## config.mk

```make
export PLATFORM = asap7
export DESIGN_NAME = peripheral_sensor_acq
export DESIGN_NICKNAME = d
export VERILOG_FILES = /design/src/rtl/peripheral_sensor_acq.sv
export SDC_FILE = /design/constraint.sdc
export NUM_CORES = 1
export LEC_CHECK = 0
export ABC_AREA = 0
export BUFFER_PORTS_ARGS = -buffer_cell BUFx2_ASAP7_75t_R
export CAP_MARGIN = 20
export CORE_ASPECT_RATIO = 0.9
export CORE_MARGIN = 1
export CORE_UTILIZATION = 30
export CORNER = TC
export CTS_CLUSTER_SIZE = 8
export DETAILED_ROUTE_END_ITERATION = 12
export PLACE_DENSITY_LB_ADDON = 0.05
export SLEW_MARGIN = 20
export SYNTH_ARGS = -nofsm -noshare
export SYNTH_HDL_FRONTEND = slang
export SYNTH_SLANG_ARGS = --single-unit
export TNS_END_PERCENT = 30
```

## constraint.sdc

```tcl
# times in ps, capacitances in fF
create_clock -name clk -period 385 [get_ports clk]
set_clock_uncertainty 5 [all_clocks]
set_input_delay 57.75 -clock clk [delete_from_list [all_inputs] [get_ports clk]]
set_output_delay 57.75 -clock clk [all_outputs]
set_load 2 [all_outputs]
```

## src/rtl/peripheral_sensor_acq.sv

```systemverilog
// rtl/peripheral_sensor_acq.sv - debounced probe acquisition with counters, sticky flags and bus registers
// Optional irq output and IRQ_MASK register at 0x14 when SENSOR_IRQ_EN is defined.
module peripheral_sensor_acq #(
    parameter int DEBOUNCE_CYCLES = 250000,
    parameter int CNT_W           = 16
) (
    input  logic        clk,
    input  logic        resetn,
    input  logic        cs,
    input  logic [4:0]  addr,
    input  logic        rd,
    input  logic        wr,
    input  logic [31:0] d_in,
    output logic [31:0] d_out,
    input  logic [1:0]  probe_in,
    output logic [1:0]  sensor_out
`ifdef SENSOR_IRQ_EN
    ,
    output logic        irq
`endif
);

    localparam int              DB_W    = $clog2(DEBOUNCE_CYCLES + 1);
    localparam logic [DB_W-1:0] DB_LAST = DB_W'(DEBOUNCE_CYCLES);
    localparam logic [CNT_W-1:0] CNT_MAX = '1;

    typedef enum logic {STABLE = 1'b0, CHANGING = 1'b1} db_state_t;

    logic [3:0]       ctrl;
    logic             en;
    logic             mode;
    logic [1:0]       sync_q1;
    logic [1:0]       sync_q2;
    logic [1:0]       stable;
    logic [1:0]       rise;
    logic [1:0]       sticky;
    logic [CNT_W-1:0] evt_cnt [2];
    logic             wr_en;
    logic             rd_en;
    logic [2:0]       idx;
    logic [31:0]      rdata;
    logic [1:0]       irq_mask_val;
    logic             unused_ok;

    assign en        = ctrl[0];
    assign mode      = ctrl[1];
    assign wr_en     = cs & wr;
    assign rd_en     = cs & rd;
    assign idx       = addr[4:2];
    assign unused_ok = ^{addr[1:0], d_in[31:4]};

    always_ff @(posedge clk or negedge resetn) begin
        if (!resetn) begin
            sync_q1 <= 2'b00;
            sync_q2 <= 2'b00;
        end else begin
            sync_q1 <= probe_in;
            sync_q2 <= sync_q1;
        end
    end

    for (genvar i = 0; i < 2; i++) begin : g_ch
        db_state_t       state;
        db_state_t       state_nx;
        logic [DB_W-1:0] cnt;
        logic [DB_W-1:0] cnt_nx;
        logic [DB_W-1:0] cnt_inc;
        logic            stable_q;
        logic            stable_nx;

        assign stable[i] = stable_q;
        assign rise[i]   = stable_nx & ~stable_q;

        always_ff @(posedge clk or negedge resetn) begin
            if (!resetn) begin
                state    <= STABLE;
                cnt      <= '0;
                stable_q <= 1'b0;
            end else begin
                state    <= state_nx;
                cnt      <= cnt_nx;
                stable_q <= stable_nx;
            end
        end

        // cnt_inc is the count this cycle would reach; hitting the limit commits the new level.
        always_comb begin
            state_nx  = state;
            cnt_nx    = cnt;
            stable_nx = stable_q;
            cnt_inc   = (state == STABLE) ? DB_W'(1) : cnt + DB_W'(1);
            if (!en) begin
                state_nx = STABLE;
                cnt_nx   = '0;
            end else if (sync_q2[i] == stable_q) begin
                state_nx = STABLE;
                cnt_nx   = '0;
            end else if (cnt_inc == DB_LAST) begin
                state_nx  = STABLE;
                cnt_nx    = '0;
                stable_nx = sync_q2[i];
            end else begin
                state_nx = CHANGING;
                cnt_nx   = cnt_inc;
            end
        end
    end

    always_ff @(posedge clk or negedge resetn) begin
        if (!resetn) begin
            ctrl       <= 4'h0;
            sticky     <= 2'b00;
            evt_cnt[0] <= '0;
            evt_cnt[1] <= '0;
            d_out      <= 32'h0;
            sensor_out <= 2'b00;
        end else begin
            if (wr_en && idx == 3'd0)
                ctrl <= d_in[3:0];
            // Hardware set takes priority over a simultaneous write-one-to-clear.
            sticky <= (sticky & ~((wr_en && idx == 3'd2) ? d_in[1:0] : 2'b00)) | rise;
            for (int i = 0; i < 2; i++) begin
                if (wr_en && idx == 3'(3 + i))
                    evt_cnt[i] <= rise[i] ? CNT_W'(1) : '0;
                else if (rise[i] && evt_cnt[i] != CNT_MAX)
                    evt_cnt[i] <= evt_cnt[i] + CNT_W'(1);
            end
            if (rd_en)
                d_out <= rdata;
            sensor_out <= mode ? ctrl[3:2] : (en ? stable : 2'b00);
        end
    end

`ifdef SENSOR_IRQ_EN
    logic [1:0] irq_mask;

    assign irq_mask_val = irq_mask;

    always_ff @(posedge clk or negedge resetn) begin
        if (!resetn) begin
            irq_mask <= 2'b00;
            irq      <= 1'b0;
        end else begin
            if (wr_en && idx == 3'd5)
                irq_mask <= d_in[1:0];
            irq <= |(sticky & irq_mask);
        end
    end
`else
    assign irq_mask_val = 2'b00;
`endif

    always_comb begin
        rdata = 32'h0;
        case (idx)
            3'd0:    rdata = {28'h0, ctrl};
            3'd1:    rdata = {28'h0, sync_q2, stable};
            3'd2:    rdata = {30'h0, sticky};
            3'd3:    rdata = 32'(evt_cnt[0]);
            3'd4:    rdata = 32'(evt_cnt[1]);
            3'd5:    rdata = {30'h0, irq_mask_val};
            default: rdata = 32'h0;
        endcase
    end

endmodule

```

; After elaboration in Yosys (flattened, before gate mapping)
; Cells that the tools add are included.
[classes]
n_mux = 30
eq_ne = 10
n_bitwise = 9
add_sub_neg = 4
n_reduce_logical = 9
[op_table]
columns = op, count
row1 = $mux W18, 8
row2 = $pmux W16 S5, 1
row3 = $mux W16, 4
row4 = $add A18 B1 Y18 const B, 2
row5 = $eq A18 B18 Y1 const B, 2
row6 = $add A16 B1 Y16 const B, 2
row7 = $ne A16 B16 Y1 const B, 2
row8 = $mux W1, 14
row9 = $eq A3 B2 Y1 const B, 2
row10 = $logic_and A1 B1 Y1, 6
row11 = $mux W2, 3
row12 = $and A1 B1 Y1, 4
row13 = $reduce_bool A2 Y1, 2
row14 = $eq A3 B1 Y1 const B, 1
row15 = $eq A3 B3 Y1 const B, 1
row16 = $logic_not A3 Y1, 1
row17 = $and A2 B2 Y2, 1
row18 = $eq A1 B1 Y1, 2
row19 = $not A1 Y1, 2
row20 = $not A2 Y2, 1
row21 = $or A2 B2 Y2, 1
[word_totals]
register_bits = 116
elab_cells = 76
in_bits = 44

; Logic depth before layout (Yosys ltp)
; Gate-level depths: netlist (run 1).
[logic_depth]
word_depth = 10
depth_mapped = 10
depth_no_buf = 7

; Least setup slack after synthesis (run 1)
; No wires, ideal clock.
[synth_path]
path_type = register to register
start = register g_ch[0].cnt[0]
end = register evt_cnt[25] (netlist name)
path_slack_ps = -43.6
path_stages_with_launch = 11
period_less_slack_ps = 428.6
setup_ps = 18.8
arrival_ps = 404.7
path_buffers = 3
path_cell_list = DFFASRHQNx1 > OR5x1 > BUFx6f > OR3x1 > BUFx6f > OR4x1 > XOR2x2 > AND5x2 > BUFx6f > AND3x1 > OA21x2
[synth_via]
elab_chain_len = 9
[synth_rtl]
columns = element, line_no
row1 = start: declaration, 65  ; logic [DB_W-1:0] cnt;
row2 = start signal: assignment, 81  ; cnt <= cnt_nx;
row3 = $add A18 B1 Y18, 91  ; cnt_inc = (state == STABLE) ? DB_W'(1) : cnt + DB_W'(1);
row4 = $mux W18, 91
row5 = $eq A18 B18 Y1, 98  ; end else if (cnt_inc == DB_LAST) begin
row6 = $mux W1, 98
row7 = $mux W1, 95  ; end else if (sync_q2[i] == stable_q) begin
row8 = $mux W1, 92  ; if (!en) begin
row9 = $and A1 B1 Y1, 72  ; assign rise[i] = stable_nx & ~stable_q;
row10 = $logic_and A1 B1 Y1, 125  ; else if (rise[i] && evt_cnt[i] != CNT_MAX)
row11 = $reduce_bool A2 Y1 (no line), n/a
row12 = end signal: indexed assignment, 124  ; evt_cnt[i] <= rise[i] ? CNT_W'(1) : '0;
row13 = end signal: indexed assignment, 126  ; evt_cnt[i] <= evt_cnt[i] + CNT_W'(1);
row14 = end: declaration, 37  ; logic [CNT_W-1:0] evt_cnt [2];
; No other way between the ends.
; A chain may end at the register's enable or synchronous reset.

; Worst setup path in the final report (run 1)
[layout_path]
start = register g_ch[0].cnt[1]
end = register evt_cnt[20] (netlist name)
; Same word-level chain as after synthesis.

==> impl_results.md, run 1 <==
- Status: finished, violations left
- Failing checks: setup timing
- Post-DP Area: 102 um2
- Total grt overflow: 0
- GR Util All Layers: 6.72%
- Sequence of cells on the critical path: OR5x1 -> OR3x2 -> OR4x1 -> XOR2x2 -> AND5x2 -> BUFx6f -> AND3x1 -> OA21x2
- Warnings from Yosys: 1
- Layout net count: 888
- Ant diodes: 0
- Least-Margin Pin Slew: 179 ps
- Distinct cells, synth: 41
- Delay-heaviest family, CP: simple AND/OR/NAND/NOR gates
- Finished Cell Area: 108 um2
- Max_slew headroom: 44.1%
- RSZ-0062 raised after global routing: yes
- Crit path capture type: register
- Final Non-Filler Cells: 967
- Minimum clock period: 398 ps
- CTS Buf Count: 9
- Final hold vios: 0
- CTS clk-pin slew, worst paths: 34 ps
- Top_reg_cell synth: DFFASRHQNx1
- Most frequent cells in the layout: BUFx3, DFFASRHQNx1, TIEHIx1
- Top-Level Pins: 78
- First-pass GRT wire length: 3.06 mm
- Worst Path Required: 432 ps
- CTS tree: done
- Post-DP HPWL: 1.36 mm
- Fmax: 2510 MHz
- Async SR Flop Fraction: 100%
- Area of the die: 358 um2
- Post-DRT Antenna Nets: 0
- Syn Inst Count: 598
- Vias/cell: 6.45
- VDD IR max: 1.43 mV
- # DRC: 0
- Drt wl/cell: 1.99 um
- Initial DRT Pass Iterations: 4
- Layout cell share with drive strength beyond 1: 38.2%
- Setup_tns: -241 ps
- Yosys top cell by area: DFFASRHQNx1
- Yosys top cell area share: 44.2%
- Die H: 18.0 um
- Vias in the first global route: 6031
- Highest-delay cell along the critical path: DFFASRHQNx1
- Clock root buffer: BUFx4
- WP data arrival: 446 ps
- Final Max Slew Viols: 0
- Area Overhead vs Synth: 26.0%
- Post-synthesis register bit count: 100
- Worst hold path type: input pin to register
- Clock Path Buffers: 2
- Routed vias: 6240
- Critical path type: register to register
- Dpl cells: 918
- Clock latency on the worst-skew pair: 71 ps
- Pin count of the biggest net entering global routing: 75
- WHS: 8.06 ps
- Core Rows: 59
- Final estimated routing congestion in global placement: 0.537
- CP max stage delay: 68 ps
- Leakage: 91.4 nW
- Worst-path fanout max: 8
- P per Cell Area: 4670 mW/mm2
- Synth top area cells: DFFASRHQNx1, AND3x1, AOI21x1
- Total wire length: 1.93 mm
- Leading cell type in the layout, fill and taps excluded: BUFx3
- Chip width: 19.8 um
- CP startpoint kind: register
- Syn Area/Cell: 0.144 um2
- Iteration-0 DRC Markers: 149
- Filler cells: 1452
- Final setup fails: 42
- PortBufs: 31
- Post-synthesis cell area: 85.8 um2
- Core region area: 283 um2
- CTS H-tree lvls: 3
- WP buf/inv: 1
- CTS sink count: 100
- Initial core utilization: 30.3%
- Tcrit/Tclk final: 103%
- Sequential area share after synthesis: 44.2%
- Max-Cap Viols: 0
- Final worst slack: -13.4 ps
==> what timing repair did <==
| action | in CTS | in global routing |
|---|---|---|
| setup endpoints to repair | 52 | 63 |
| pin swaps | 29 | 24 |
| resized for setup | 18 | 6 |
| setup buffers | 17 | 4 |
| hold buffers | 9 | 0 |
| gates cloned | 3 | 0 |
| hold endpoints to repair | 30 | 0 |
==> where the power goes <==
| part | internal [mW] | switching (mW) |
|---|---|---|
| sequential | 0.214 | 0.0130 |
| combinational | 0.0398 | 0.0557 |
| clock | 0.0624 | 0.120 |
| total | 0.316 | 0.189 |
==> logic make-up after synthesis <==
family          synth area share, %
other cells                   0.102
buf+inv                        7.40
xor+xnor                       2.24
flops                          44.2
simple gates                   28.9
compound gates                 17.2
==> per-layer routing <==
| layer | up-vias | wire, um | track usage [%] |
|---|---|---|---|
| M5 | 0 | 25 | 1.38 |
| M1 | 2436 | - | - |
| M7 | - | 0 | 0 |
| M3 | 192 | 929 | 13.3 |
| M6 | 0 | 0 | 0 |
| M4 | 18 | 116 | 1.97 |
| M2 | 3594 | 857 | 16.2 |
==> sequential cells by signal, summed over array words and instances, names as in the netlist <==
name	flops
sync_q1	2
g_ch.cnt	36
sync_q2	2
sensor_out	2
d_out	16
ctrl	4
g_ch.state	2
sticky	2
g_ch.stable_q	2
evt_cnt	32
==> final timing paths <==
| path | from | end | slack (ps) | depth (start not counted) |
|---|---|---|---|---|
| hold / removal | d_in[1] | ctrl[1] | 8 | 2 |
| setup reg to reg | g_ch[0].cnt[1] | evt_cnt[20] | -13 | 8 |
| setup / recovery | g_ch[0].cnt[1] | evt_cnt[20] | -13 | 8 |
| max in group asynchronous | resetn | sync_q1[0] | 247 | 4 |
| hold reg to reg | sync_q1[1] | sync_q2[1] | 40 | 1 |
| min in group asynchronous | resetn | evt_cnt[22] | 14 | 3 |
==> cell usage after synthesis, types with 2 or more instances <==
cell type	instances
AND2x2	19
AND2x4	7
AND3x1	45
AND3x2	6
AND4x1	4
AND5x1	8
AND5x2	2
AO21x1	22
AOI211x1	5
AOI21x1	30
BUFx2	28
BUFx3	9
BUFx6f	6
DFFASRHQNx1	100
INVx1	58
NAND2x1	37
NAND3x1	3
NOR2x1	25
NOR3x1	4
OA211x2	20
OA21x2	24
OA22x2	2
OA31x2	4
OAI21x1	14
OAI22x1	2
OR2x2	26
OR2x4	2
OR3x1	37
OR4x1	20
OR4x2	4
OR5x1	5
XNOR2x2	3
XOR2x2	9
==> per-stage QoR <==
step | worst slack [ps] | utilization (%) | power (mW)
final | -13.4 | 38.2 | 0.505
after global routing | -25.1 | 38.2 | 0.528
after CTS | -13.0 | 38.0 | 0.513
after detailed placement | -21.1 | 36.0 | 0.324
after global placement | -18.1 | 36.0 | 0.323
after floorplan | -32.6 | - | 0.297
==> layout make-up <==
type                       count  area, um2  share of cell area (%)
multi-input combinational    396       42.7                    39.5
sequential                   100       37.9                    35.1
timing repair buffer         163       14.5                    13.4
tie                          116       5.07                    4.69
tap                          118       3.44                    3.18
inverter                      58       2.54                    2.35
clock buffer                  10       1.09                    1.01
clock inverter                 6      0.889                   0.822
No activity file was read; power rests on OpenSTA's default activity.
==> inputs of run 2 (changes only) <==
- ABC_AREA: 0 -> unset
- CELL_PAD_IN_SITES_DETAIL_PLACEMENT: unset -> 1
- CELL_PAD_IN_SITES_GLOBAL_PLACEMENT: unset -> 1
- CTS_CLUSTER_DIAMETER: unset -> 20
==> run 2 against run 1 <==
The run still ends with setup timing unresolved. Worst hold slack improved by 0.70 ps. Combinational power increased by 1%. Flip-flop and latch count unchanged. First-iteration DRC count decreased by 41%. Fmax increased by 0.62%. Design area increased by 0.18%. Critical endpoint is now evt_cnt[28]. Highest routed layer unchanged.
==> impl_results.md, run 2 (same netlist as run 1, synthesis figures left out) <==
- Post-DP HPWL: 1.45 mm
- Final Max Slew Viols: 0
- Most frequent cells in the layout: BUFx3, DFFASRHQNx1, TIEHIx1
- Core region area: 283 um2
- Minimum clock period: 396 ps
- Worst hold path type: input pin to register
- Setup_tns: -106 ps
- Delay-heaviest family, CP: simple AND/OR/NAND/NOR gates
- M4 track demand over resource: 1.99%
- CTS sink count: 100
- Sequence of cells on the critical path: OR5x1 -> OR3x2 -> OR4x1 -> XOR2x2 -> AND5x2 -> BUFx6f -> AND3x1 -> OA21x2
- Leakage: 91.5 nW
- Area Overhead vs Synth: 26.2%
- Clock root buffer: BUFx4
- Initial core utilization: 30.3%
- Critical path type: register to register
- Pin count of the biggest net entering global routing: 53
- Status: finished, violations left
- Initial DRT Pass Iterations: 3
- Layout cell share with drive strength beyond 1: 37.9%
- Top Usage Layer GRT: M2
- # DRC: 0
- Chip width: 19.8 um
- Layout net count: 885
- Final worst slack: -10.9 ps
- WHS: 8.75 ps
- Failing checks: setup timing
- Iteration-0 DRC Markers: 88
- Max-Cap Viols: 0
- Fmax: 2530 MHz
- Final setup fails: 17
- Area of the die: 358 um2
- Crit path capture type: register
- Max_slew headroom: 41.7%
- Worst Path Required: 432 ps
- Clock latency on the worst-skew pair: 70 ps
- Max reg flops: 36
- Highest-delay cell along the critical path: DFFASRHQNx1
- Biggest regs: g_ch.cnt x36, evt_cnt x32, d_out x16
- CTS tree: done
- Biggest register: g_ch.cnt
- Filler cells: 1707
- CP max stage delay: 67 ps
- Top-Level Pins: 78
- Tcrit/Tclk final: 103%
- CP startpoint kind: register
- Drt wl/cell: 2.10 um
- Vias in the first global route: 6138
- WP buf/inv: 1
- GR Util All Layers: 7.11%
- RSZ-0062 raised after global routing: yes
- Vias/cell: 6.46
- Total grt overflow: 0
- VDD IR max: 1.68 mV
- M3 usage: 14.9%
- Clock Path Buffers: 2
- Worst-path fanout max: 12
- WP data arrival: 442 ps
- CTS Buf Count: 9
- Post-DRT Antenna Nets: 0
- Total wire length: 2.02 mm
- Core Rows: 59
- Leading cell type in the layout, fill and taps excluded: BUFx3
- M2 usage: 16.6%
- Design Power: 0.519 mW
- Routed vias: 6228
- CTS H-tree lvls: 3
- P per Cell Area: 4790 mW/mm2
- Post-Route Utilization: 38.3%
- Ant diodes: 0
- Least-Margin Pin Slew: 187 ps
- PortBufs: 31
- CTS clk-pin slew, worst paths: 31 ps
- First-pass GRT wire length: 3.23 mm
- Final estimated routing congestion in global placement: 0.521
- Final hold vios: 0
- Die H: 18.0 um
[run 2: path summary, 6_finish.rpt]
kind                           startpoint           to  slack [ps]  depth (start not counted)
max                        g_ch[0].cnt[2]  evt_cnt[28]         -11                          8
min                               d_in[1]      ctrl[1]           9                          2
max reg2reg                g_ch[0].cnt[2]  evt_cnt[28]         -11                          8
min reg2reg                    sync_q1[1]   sync_q2[1]          40                          1
max in group asynchronous          resetn    sticky[0]         256                          4
min in group asynchronous          resetn  evt_cnt[24]          16                          3
[run 2: timing repair]
item,CTS,global route
hold buffers,6,2
gates cloned,4,0
resized for setup,15,5
pin swaps,30,21
endpoints found under the setup margin,52,67
setup buffers,15,7
hold endpoints to repair,31,4
[run 2: cell type report]
type                       count  area, um2  share of cell area (%)
clock buffer                  13       1.65                    1.52
clock inverter                 3      0.321                   0.296
inverter                      58       2.54                    2.34
multi-input combinational    398       43.3                    40.0
sequential                   100       37.9                    35.0
tap                          118       3.44                    3.18
tie                          116       5.07                    4.68
timing repair buffer         158       14.1                    13.0
[run 2: where the power goes]
| group | internal (mW) | switching [mW] | total (mW) |
|---|---|---|---|
| registers | 0.214 | 0.0128 | 0.227 |
| clock network | 0.0842 | 0.111 | 0.195 |
| logic | 0.0401 | 0.0568 | 0.0969 |
| total | 0.338 | 0.180 | 0.519 |
[run 2: routing by layer]
layer / wire length, um / up-vias
M4: 110 / 19
M5: 30 / 0
M6: 0 / 0
M2: 850 / 3586
M1: - / 2434
M3: 1030 / 189
M7: 0 / -
[run 2: through the flow]
step | instance area (um2) | std cells | setup slack (ps)
finish | 108 | 964 | -10.9
global route | 108 | 964 | -22.4
CTS | 107 | 955 | -14.2
detailed placement | 102 | 914 | -28.6
global placement | 102 | 914 | -23.1
floorplan | 90.9 | 712 | -32.6
==> inputs of run 3 (changes only) <==
- REMOVE_ABC_BUFFERS: unset -> 1
==> run 3 against run 2 <==
The flow finishes with violations (hold timing, setup timing). Worst hold slack got worse by 9.6 ps. Fmax fell by 1.5%. Via count fell by 0.43%. Sequential power about the same. Total power is 0.56% lower. Global-route usage fell by 0.20 points.
==> impl_results.md, run 3 (same netlist as run 1, synthesis figures left out) <==
- Final estimated routing congestion in global placement: 0.526
- Design Power: 0.516 mW
- Crit path capture type: register
- Clock latency on the worst-skew pair: 71 ps
- Minimum clock period: 402 ps
- Core region area: 283 um2
- CTS H-tree lvls: 3
- Biggest regs: g_ch.cnt x36, evt_cnt x32, d_out x16
- Vias/cell: 6.47
- Clock Path Buffers: 2
- Critical path type: register to register
- Worst hold path type: input pin to asynchronous set/reset pin
- Most frequent cells in the layout: BUFx3, DFFASRHQNx1, TIEHIx1
- Filler cells: 1702
- Status: finished, violations left
- Area Overhead vs Synth: 25.5%
- Finished Cell Area: 108 um2
- Post-DP Area: 102 um2
- Leakage: 90.3 nW
- Max reg flops: 36
- Layout net count: 880
- Post-DRT Antenna Nets: 0
- CTS clk-pin slew, worst paths: 36 ps
- VDD IR max: 2.38 mV
- Post-DP HPWL: 1.44 mm
- Vias in the first global route: 6186
- First-pass GRT wire length: 3.15 mm
- Failing checks: hold timing, setup timing
- GR Util All Layers: 6.91%
- Pin count of the biggest net entering global routing: 47
- Final worst slack: -17.1 ps
- CTS Buf Count: 9
- Initial core utilization: 30.3%
- Final Max Slew Viols: 0
- Highest-delay cell along the critical path: DFFASRHQNx1
- Iteration-0 DRC Markers: 90
- Worst Path Required: 431 ps
- Die H: 18.0 um
- Chip width: 19.8 um
- # DRC: 0
- Max_slew headroom: 41.8%
- Leading cell type in the layout, fill and taps excluded: BUFx3
- CP max stage delay: 68 ps
- Sequence of cells on the critical path: OR5x1 -> OR3x1 -> OR4x1 -> XOR2x2 -> AND5x2 -> BUFx6f -> AND3x1 -> OA21x2
- RSZ-0062 raised after global routing: yes
- Initial DRT Pass Iterations: 3
- Area of the die: 358 um2
- Dpl cells: 912
- Final Non-Filler Cells: 959
- Least-Margin Pin Slew: 186 ps
- WHS: -0.890 ps
- WP data arrival: 449 ps
- Biggest register: g_ch.cnt
- Max-Cap Viols: 0
- Fmax: 2490 MHz
- Final setup fails: 39
- Total wire length: 1.97 mm
- Total grt overflow: 0
- Final hold vios: 1
- CP startpoint kind: register
- Routed vias: 6201
- Layout cell share with drive strength beyond 1: 37.1%
- CTS sink count: 100
- P per Cell Area: 4790 mW/mm2
- PortBufs: 31
- Tcrit/Tclk final: 104%
- Top-Level Pins: 78
- Ant diodes: 0
- Clock root buffer: BUFx4
- Core Rows: 59
- Drt wl/cell: 2.05 um
- CTS tree: done
- Worst-path fanout max: 8
run 3: cell types whose count changed in the layout (fill, tap and decap cells not counted), sizes merged:
| cell | previous run | this run |
|---|---|---|
| AND5 | 11 | 12 |
| AND3 | 54 | 52 |
| BUF | 171 | 165 |
| CKINVDC | 0 | 2 |
run 3: final timing paths:
path,slack [ps],endpoint,from,cells after the start
worst max-delay path,-17,evt_cnt[18],g_ch[0].cnt[1],8
worst min-delay path,-0.9,evt_cnt[24],resetn,2
worst max register to register,-17,evt_cnt[18],g_ch[0].cnt[1],8
worst min register to register,40,sync_q2[0],sync_q1[0],1
max in group asynchronous,264,g_ch[0].cnt[14],resetn,3
min in group clk,7,ctrl[0],d_in[0],2
run 3: report_power, final:
| part | switching (mW) | leakage [nW] | internal (mW) |
|---|---|---|---|
| combinational | 0.0558 | 72.6 | 0.0397 |
| sequential | 0.0131 | 15.3 | 0.214 |
| clock | 0.119 | 2.45 | 0.0741 |
| total | 0.188 | 90.3 | 0.328 |
run 3: what timing repair did:
item,in CTS,in global routing
pin swaps,35,20
setup buffers,14,6
setup endpoints to repair,69,65
hold buffers,7,0
endpoints found under the hold margin,35,0
cloned,4,0
gates resized for setup,18,6
run 3: final cells by class:
type | count | area [um2] | share of cell area [%]
clock buffers | 11 | 1.33 | 1.23
inverters | 58 | 2.54 | 2.35
multi-input cells | 397 | 42.7 | 39.7
well taps | 118 | 3.44 | 3.19
tie cells | 116 | 5.07 | 4.71
repair buffers | 154 | 13.8 | 12.8
clock inverters | 5 | 0.962 | 0.893
flip-flops and latches | 100 | 37.9 | 35.2
run 3: critical path, delay by kind of cell, from the launching register on:
kind	cells	cell delay (ps)
buf+inv	1	27
compound gates	1	21
flops	1	68
simple gates	5	219
xor+xnor	1	40
run 3: metrics by stage:
| step | util [%] | setup slack [ps] | hold slack [ps] | TNS, ps |
|---|---|---|---|---|
| finish | 38.1 | -17.1 | -0.890 | -310 |
| floorplan | - | -78.2 | 31.6 | -3074 |
| CTS | 37.8 | -15.9 | 3.57 | -253 |
| global placement | 35.9 | -27.5 | 41.8 | -976 |
| global route | 38.1 | -26.3 | 0.416 | -810 |
| detailed placement | 35.9 | -33.6 | 42.3 | -1208 |
run 3: layer usage:
layer / up-vias / routed length [um] / part of all wire (%) / global-route usage, %
M7: - / 0 / 0 / 0
M6: 0 / 0 / 0 / 0
M5: 0 / 44 / 2.2 / 1.52
M4: 28 / 95 / 4.8 / 1.70
M3: 162 / 952 / 48 / 13.8
M2: 3585 / 875 / 44 / 16.7
M1: 2426 / - / - / -
